$ cat src/rtl/x_input_loader.sv
// ---------------------------------------------------------------------------
// x_input_loader
//
// Upstream stage of the matrix-multiply ALU. It collects a serial byte stream
// (valid/ready handshake) into four row registers, presents them to the ALU,
// rotates every row right by one element on each X_shift pulse, and releases
// the buffer for the next matrix on calc_done.
//
// Optional feature macro: LOADER_OVERRUN_EN
//   When defined, the in_overrun port exists. It is a sticky flag that is set
//   when the producer drives in_valid while the loader is holding a matrix.
//
// Ports:
//   clk        in   system clock, rising edge
//   rst        in   asynchronous active-low reset
//   in_data    in   input element (BYTE_W bits)
//   in_valid   in   in_data valid
//   in_ready   out  loader accepts an element this cycle (state == LOAD)
//   X_shift    in   one-cycle pulse: rotate all rows right by one element
//   calc_done  in   one-cycle pulse: current matrix fully consumed
//   X_reg1..4  out  row registers 0..3 (BYTE_W*ROW_BYTES bits each)
//   in_overrun out  sticky overrun flag (LOADER_OVERRUN_EN only)
//   x_valid    out  all rows loaded and stable for ALU use
//   load_cnt   out  elements accepted in the current load, 0..31
// ---------------------------------------------------------------------------
module x_input_loader #(
  parameter int BYTE_W    = 8,
  parameter int ROW_BYTES = 8
) (
  input  logic                        clk,
  input  logic                        rst,
  input  logic [BYTE_W-1:0]           in_data,
  input  logic                        in_valid,
  output logic                        in_ready,
  input  logic                        X_shift,
  input  logic                        calc_done,
  output logic [BYTE_W*ROW_BYTES-1:0] X_reg1,
  output logic [BYTE_W*ROW_BYTES-1:0] X_reg2,
  output logic [BYTE_W*ROW_BYTES-1:0] X_reg3,
  output logic [BYTE_W*ROW_BYTES-1:0] X_reg4,
`ifdef LOADER_OVERRUN_EN
  output logic                        in_overrun,
`endif
  output logic                        x_valid,
  output logic [4:0]                  load_cnt
);

  localparam int ROW_W    = BYTE_W * ROW_BYTES;
  localparam int NUM_ROWS = 4;
  localparam int LAST_IDX = NUM_ROWS * ROW_BYTES - 1;

  typedef enum logic {
    LOAD = 1'b0,
    HOLD = 1'b1
  } state_t;

  state_t           state_q, state_d;
  logic [ROW_W-1:0] row_q [NUM_ROWS];
  logic [ROW_W-1:0] row_d [NUM_ROWS];
  logic [4:0]       cnt_q, cnt_d;
  logic             x_valid_q, x_valid_d;

  // -------------------------------------------------------------------------
  // Next-state / datapath
  // -------------------------------------------------------------------------
  always_comb begin
    state_d = state_q;
    cnt_d   = cnt_q;
    for (int r = 0; r < NUM_ROWS; r++) begin
      row_d[r] = row_q[r];
    end

    case (state_q)
      LOAD: begin
        // X_shift and calc_done have no effect while loading.
        if (in_valid) begin
          // Element k goes to row k/ROW_BYTES, slot k%ROW_BYTES; the full
          // decode keeps every other slot untouched.
          for (int r = 0; r < NUM_ROWS; r++) begin
            for (int b = 0; b < ROW_BYTES; b++) begin
              if (cnt_q == 5'(r * ROW_BYTES + b)) begin
                row_d[r][b*BYTE_W +: BYTE_W] = in_data;
              end
            end
          end
          if (cnt_q == 5'(LAST_IDX)) begin
            cnt_d   = '0;
            state_d = HOLD;
          end else begin
            cnt_d = cnt_q + 5'd1;
          end
        end
      end
      HOLD: begin
        // A rotate coinciding with calc_done is still applied.
        if (X_shift) begin
          for (int r = 0; r < NUM_ROWS; r++) begin
            row_d[r] = {row_q[r][BYTE_W-1:0], row_q[r][ROW_W-1:BYTE_W]};
          end
        end
        if (calc_done) begin
          state_d = LOAD;
        end
      end
      default: state_d = LOAD;
    endcase

    // Registered copy of "holding a complete matrix".
    x_valid_d = (state_d == HOLD);
  end

  // -------------------------------------------------------------------------
  // State registers
  // -------------------------------------------------------------------------
  always_ff @(posedge clk or negedge rst) begin
    if (!rst) begin
      state_q   <= LOAD;
      cnt_q     <= '0;
      x_valid_q <= 1'b0;
      for (int r = 0; r < NUM_ROWS; r++) begin
        row_q[r] <= '0;
      end
    end else begin
      state_q   <= state_d;
      cnt_q     <= cnt_d;
      x_valid_q <= x_valid_d;
      for (int r = 0; r < NUM_ROWS; r++) begin
        row_q[r] <= row_d[r];
      end
    end
  end

`ifdef LOADER_OVERRUN_EN
  logic overrun_q, overrun_d;

  // Producer ignored in_ready: remember it until reset. The element itself is
  // already dropped because HOLD never writes the rows from in_data.
  always_comb begin
    overrun_d = overrun_q | ((state_q == HOLD) & in_valid);
  end

  always_ff @(posedge clk or negedge rst) begin
    if (!rst) begin
      overrun_q <= 1'b0;
    end else begin
      overrun_q <= overrun_d;
    end
  end

  assign in_overrun = overrun_q;
`endif

  // -------------------------------------------------------------------------
  // Outputs
  // -------------------------------------------------------------------------
  assign in_ready = (state_q == LOAD);
  assign x_valid  = x_valid_q;
  assign load_cnt = cnt_q;
  assign X_reg1   = row_q[0];
  assign X_reg2   = row_q[1];
  assign X_reg3   = row_q[2];
  assign X_reg4   = row_q[3];

endmodule

$ cat config.mk
export PLATFORM = ihp-sg13g2
export DESIGN_NAME = x_input_loader
export DESIGN_NICKNAME = d
export VERILOG_FILES = /design/src/rtl/x_input_loader.sv
export SDC_FILE = /design/constraint.sdc
export NUM_CORES = 1
export LEC_CHECK = 0
export BUFFER_PORTS_ARGS = -buffer_cell sg13g2_buf_4
export CAP_MARGIN = 20
export CORE_MARGIN = 35
export CORE_UTILIZATION = 50
export DETAILED_ROUTE_END_ITERATION = 16
export GPL_TIMING_DRIVEN = 0
export HOLD_SLACK_MARGIN = 0.12
export PLACE_DENSITY_LB_ADDON = 0.05
export SLEW_MARGIN = 15
export SYNTH_ARGS = -nofsm -noshare
export SYNTH_HDL_FRONTEND = slang
export SYNTH_SLANG_ARGS = --single-unit
$ cat constraint.sdc
create_clock -name clk -period 3.22 [get_ports clk]
set_clock_uncertainty 0.1 [all_clocks]
set_input_delay 0.644 -clock clk [delete_from_list [all_inputs] [get_ports clk]]
set_output_delay 0.644 -clock clk [all_outputs]
set_load 0.02 [all_outputs]
==> results.toml, run 1 <==
[power_and_ir_drop]
leakage_nw = 1190
p_total_mw = 15.4
powerDensity_nw_per_um2 = 524
ir_drop_uv = 5520

[route]
metal4_length_um = 1760
dr.pass1.iters = 5
metal3_length_um = 32000
drtAntennaViolNets = 0
avgRoutedWirePerCell_um = 49.0
drt-initial-drc-count = 521
avgViaCountPerCell = 6.64
wl_um = 68700
drc_errors = 0
via_count = 9310
drt-metal2-wl_um = 34900

[clocking]
cts_tree = "built"
clk_latency_ps = 310
cts_resized = 0
cts-buffers-inserted = 42
postCtsHoldBufs = 0
cts.sinks = 262
h-tree-depth = 3
clk_path_buf_depth = 3
post-cts-setup-buffer-count = 0
root_buffer = "buf_8"
path_clk_slew_ps = 30

[logic_synthesis]
synth_comb_area_leader = "multiplexers"
synth_top_area_share_pct = 56.7
synth.distinct_cells = 27
synth_area_leaders = "dfrbpq_1 (57%), mux2_1 (19%), a21o_1 (14%), buf_4 (2.4%), a21oi_1 (2.1%)"
muxShareOfSynthArea_pct = 19.2
yosysSeqAreaShare_pct = 56.7
yosys.area_share.xor_xnor_pct = 0.320
syn_area_um2 = 22600
syn_inst = 973
synth_seq_cells = 262
syn_avg_cell_area_um2 = 23.3
yosys.area_share.simple_pct = 2.23
synth-compound-area-share_pct = 16.1
yosysTopAreaCell = "dfrbpq_1"
syn-num-nets = 986
ys_warn_count = 1

[setup_path]
start_kind = "flop"
crit_start = "x_valid"
worstSetupPathType = "flop to primary output"
cp.arrival_ps = 2000
required_ps = 2480
end_kind = "primary output"
reg2reg_from = "x_valid"
critPathMaxFanout = 8

[grt]
antenna_found_initial = 0
grt_pass1_wl_um = 94100
grt_max_degree = 9
grt-ovfl-total = 0
first_global_vias = 9873
track_usage_pct = 10.9

[timing]
fin_ws_ps = 473
setup_viol = 0
drv_slew = 0
min_period_ps = 2750
worst_pin_slew_ps = 341
min_period_over_period_pct = 85.3
finalHoldViolCount = 0
drv_fanout = 0
fmax_mhz = 364
rsz0062_at_grt = "false"
relSlewSlack_pct = 86.4
setup-tns-final_ps = 0

[hold_path]
hold_start = "X_reg3[15]"
min-delay-path-class = "flop to flop"

[placed_design]
post-place-ws_ps = 823
portBuffers = 275
dp_hpwl_um = 55600
gp_congestion = 0.553
dp.cells = 1352

[cells_and_area]
final_common_cell = "buf_4"
layout.nets = 1409
area_delta_synth_final_pct = 29.9
fill_cells = 2021
diodes = 0
multi_input_area_um2 = 8580
drive_gt1_share_pct = 29.9
stdcell_count = 1402
mostFrequentLayoutCells = "buf_4 (313), dfrbpq_1 (262), a21o_1 (242)"
seq_area_um2 = 12800

[die]
tapCellCount = 0
die_x_um = 283
coreArea_um2 = 44200
row_count = 55
initial_utilization_pct = 51.2
ios = 276
die_y_um = 283
die_area_um2 = 80000

[outcome]
status = "finished, final reports clean"

[flow_run]
max-cap-violations = 0
## critical path, cell delays in order, from the launching register on
cell and delay [ps]:
dfrbpq_1 280, buf_8 120, buf_1 230, buf_4 180, buf_1 230, buf_4 180
buf_1 220, inv_1 130, buf_4 120
## flip-flops by register name (all words and copies together) (netlist names)
register	cells
X_reg1	64
load_cnt	5
x_valid	1
X_reg4	64
X_reg2	64
X_reg3	64
## layer usage
metal	global-route usage (%)	share of wire [%]	vias to the layer above
Metal5	0	0	-
Metal2	25.8	51	4581
Metal4	0.262	2.6	0
Metal3	18.2	47	192
Metal1	-	-	4537
## worst paths after layout
path / depth (start not counted) / endpoint / slack (ps)
max: 8 / in_ready / 470
min: 2 / X_reg3[15] / 210
max reg2reg: 10 / X_reg2[22] / 840
min reg2reg: 2 / X_reg3[15] / 210
max in group asynchronous: 5 / X_reg4[26] / 1450
min in group asynchronous: 2 / X_reg1[60] / 630
## synth_stat cells
| library cell | count |
|---|---|
| inv_1 | 2 |
| buf_8 | 6 |
| and3_1 | 1 |
| nand2_2 | 1 |
| nor4_2 | 2 |
| xnor2_1 | 2 |
| nor2_2 | 3 |
| o21ai_1 | 10 |
| nor2_1 | 12 |
| dfrbpq_1 | 262 |
| nor3_2 | 3 |
| nor2b_1 | 10 |
| nor3_1 | 1 |
| nand2b_1 | 1 |
| a21oi_1 | 52 |
| nand2b_2 | 1 |
| buf_1 | 24 |
| nand3b_1 | 2 |
| xor2_1 | 3 |
| a21o_1 | 242 |
| buf_2 | 39 |
| buf_4 | 38 |
| and2_1 | 2 |
| a21oi_2 | 1 |
| mux2_1 | 240 |
| or4_1 | 1 |
| nand2_1 | 12 |
## where the power goes
group | switching [mW] | internal (mW)
Combinational | 2.39 | 2.56
Sequential | 0.920 | 6.52
Clock | 1.02 | 2.00
Total | 4.33 | 11.1
## logic make-up after synthesis
logic type	after synthesis
compound gates	305
xor+xnor	5
buf+inv	109
flops	262
mux	240
simple gates	52
## final cells by class
| class | instances | area share, % |
|---|---|---|
| timing repair buffer | 379 | 16.1 |
| buffer | 107 | 4.15 |
| inverter | 2 | 0.0370 |
| clock inverter | 1 | 0.0247 |
| multi-input combinational | 602 | 29.2 |
| sequential | 262 | 43.6 |
| clock buffer | 49 | 6.89 |
## through the flow
stage          util [%]  hold WS [ps]  cell area (um^2)
2_1_floorplan         -           230             22600
3_3_place_gp       60.3           194             26600
3_5_place_dp       62.0           202             27400
4_1_cts            66.6           205             29400
5_1_grt            66.6           212             29400
6_report           66.6           208             29400
Note: power is estimated with default switching activity, not from simulation.
==> run 2, diff against run 1 <==
--- a/config.mk
+++ b/config.mk
@@ -5,6 +5,8 @@
 export SDC_FILE = /design/constraint.sdc
 export NUM_CORES = 1
 export LEC_CHECK = 0
+export ABC_AREA = 1
+export ABC_CLOCK_PERIOD_IN_PS = 3400
 export BUFFER_PORTS_ARGS = -buffer_cell sg13g2_buf_4
 export CAP_MARGIN = 20
 export CORE_MARGIN = 35
==> constraint.sdc (replaced) <==
create_clock -name clk -period 3.4 [get_ports clk]
set_clock_uncertainty 0.1 [all_clocks]
set_input_delay 0.68 -clock clk [delete_from_list [all_inputs] [get_ports clk]]
set_output_delay 0.68 -clock clk [all_outputs]
set_load 0.02 [all_outputs]
==> run 2 against run 1 <==
Compared with the run above:
- die area grew 2.6%
- critical path depth decreased by 2
- via count increased by 33%
- cell area increased by 3.6%
- setup slack better by 690 ps
- largest power group unchanged
- highest routed layer is now Metal5
==> results.toml, run 2 <==
[outcome]
status = "finished, final reports clean"

[clocking]
cts-buffers-inserted = 42
h-tree-depth = 3
root_buffer = "buf_8"
post-cts-setup-buffer-count = 0
postCtsHoldBufs = 0
cts.sinks = 262
path_clk_slew_ps = 30
clk_latency_ps = 310
clk_path_buf_depth = 3
cts_resized = 0
cts_tree = "built"

[logic_synthesis]
synth_top_area_share_pct = 54.8
ys_top_cells_by_count = "o21ai_1 (467), nand2_1 (309), dfrbpq_1 (262), inv_1 (262)"
synth.distinct_cells = 19
synth_area_leaders = "dfrbpq_1 (55%), o21ai_1 (18%), nand2_1 (9.6%), inv_1 (6.1%), buf_8 (2.9%)"
synth_seq_cells = 262
ys_warn_count = 1
synth_most_common_cell = "o21ai_1"
syn_area_um2 = 23400
syn-num-nets = 1565
syn_avg_cell_area_um2 = 15.1
yosysTopAreaCell = "dfrbpq_1"
ys.flop_type = "dfrbpq_1"
yosysSeqAreaShare_pct = 54.8
syn_inst = 1552

[route]
dr.pass1.iters = 6
drc_errors = 0
drtAntennaViolNets = 0
drt-initial-drc-count = 799
avgViaCountPerCell = 6.13
via_count = 12400
wl_um = 74000
avgRoutedWirePerCell_um = 36.7

[cells_and_area]
mostFrequentLayoutCells = "o21ai_1 (467), nand2_1 (309), buf_4 (282)"
stdcell_count = 2018
drive_gt1_share_pct = 21.2
final_common_cell = "o21ai_1"
area_delta_synth_final_pct = 30.1
diodes = 0
layout.nets = 2025
utilization_pct = 66.7

[power_and_ir_drop]
powerDensity_nw_per_um2 = 490
p_total_mw = 14.9
leakage_nw = 1190
ir_drop_uv = 6780

[placed_design]
dp.cells = 1968
portBuffers = 275
dp_hpwl_um = 61200
gp_congestion = 0.553

[timing]
setup-tns-final_ps = 0
worst_pin_slew_ps = 346
rsz0062_at_grt = "false"
min_period_over_period_pct = 65.8
setup_viol = 0
min_period_ps = 2240
fmax_mhz = 447
relSlewSlack_pct = 86.2
drv_slew = 0
drv_fanout = 0
finalHoldViolCount = 0

[die]
coreArea_um2 = 45700
initial_utilization_pct = 51.3
die_area_um2 = 82100
die_x_um = 287
ios = 276
tapCellCount = 0
row_count = 56
die_y_um = 287

[grt]
antenna_found_initial = 0
busiest_layer = "Metal2"
grt_max_degree = 9
grt_pass1_wl_um = 104000
gr-usage-metal2_pct = 27.1
use_metal4_pct = 0.224
grt_use_metal3_pct = 19.5
grt-ovfl-total = 0
first_global_vias = 12600
track_usage_pct = 11.5

[setup_path]
required_ps = 2620
end_kind = "primary output"
start_kind = "flop"
critPathMaxFanout = 8
cp.arrival_ps = 1460
worstSetupPathType = "flop to primary output"

[hold_path]
min-delay-path-class = "flop to flop"

[flow_run]
max-cap-violations = 0
[run 2: changes by cell type after synthesis, sizes merged, moves of 51 or more]
| cell | change |
|---|---|
| a21o | -242 |
| a21oi | -51 |
| inv | +263 |
| mux2 | -240 |
| nand2 | +351 |
| o21ai | +457 |
[run 2: cells by family after synthesis]
group / Yosys count / share of synthesized area, %
simple gates: 457 / 15.5
xor+xnor: 2 / 0.124
buf+inv: 362 / 11.5
compound gates: 469 / 18.2
flops: 262 / 54.8
[run 2: worst max-delay path, stage by stage, from the launching register on]
cell      delay (ps)
dfrbpq_1         210
inv_4             70
buf_1            130
buf_1            200
buf_1            160
buf_1            220
buf_4            170
[run 2: through the flow]
step | instance area [um^2] | setup slack (ps) | hold slack (ps)
final | 30500 | 1160 | 215
after global routing | 30500 | 1000 | 227
after CTS | 30500 | 1100 | 215
after detailed placement | 28500 | 1010 | 206
after global placement | 27400 | 579 | 202
after floorplan | 23400 | 1900 | 245
[run 2: layout make-up]
type	instances	area, um^2
Sequential cell	262	12800
Fill cell	2289	15200
Multi-Input combinational cell	928	7910
Clock inverter	1	7.26
Inverter	265	1450
Buffer	97	1240
Clock buffer	49	2030
Timing Repair Buffer	416	5020
[run 2: routing by layer]
layer	vias to the layer above	wire, um
Metal2	5940	36700
Metal1	6078	-
Metal4	3	2600
Metal3	345	34600
Metal5	-	41
[run 2: worst paths after layout]
kind | from | depth (start not counted) | endpoint | slack (ps)
max | x_valid | 6 | in_ready | 1160
min | X_reg2[60] | 2 | X_reg2[60] | 220
max reg2reg | x_valid | 9 | X_reg4[45] | 1510
min reg2reg | X_reg2[60] | 2 | X_reg2[60] | 220
max in group asynchronous | rst | 6 | X_reg3[48] | 1480
min in group asynchronous | rst | 3 | load_cnt[3] | 900
[run 2: power breakdown]
group / switching, mW / internal, mW / total, mW
Combinational: 3.05 / 2.20 / 5.25
Clock: 0.962 / 1.90 / 2.86
Sequential: 0.621 / 6.21 / 6.83
Total: 4.63 / 10.3 / 14.9
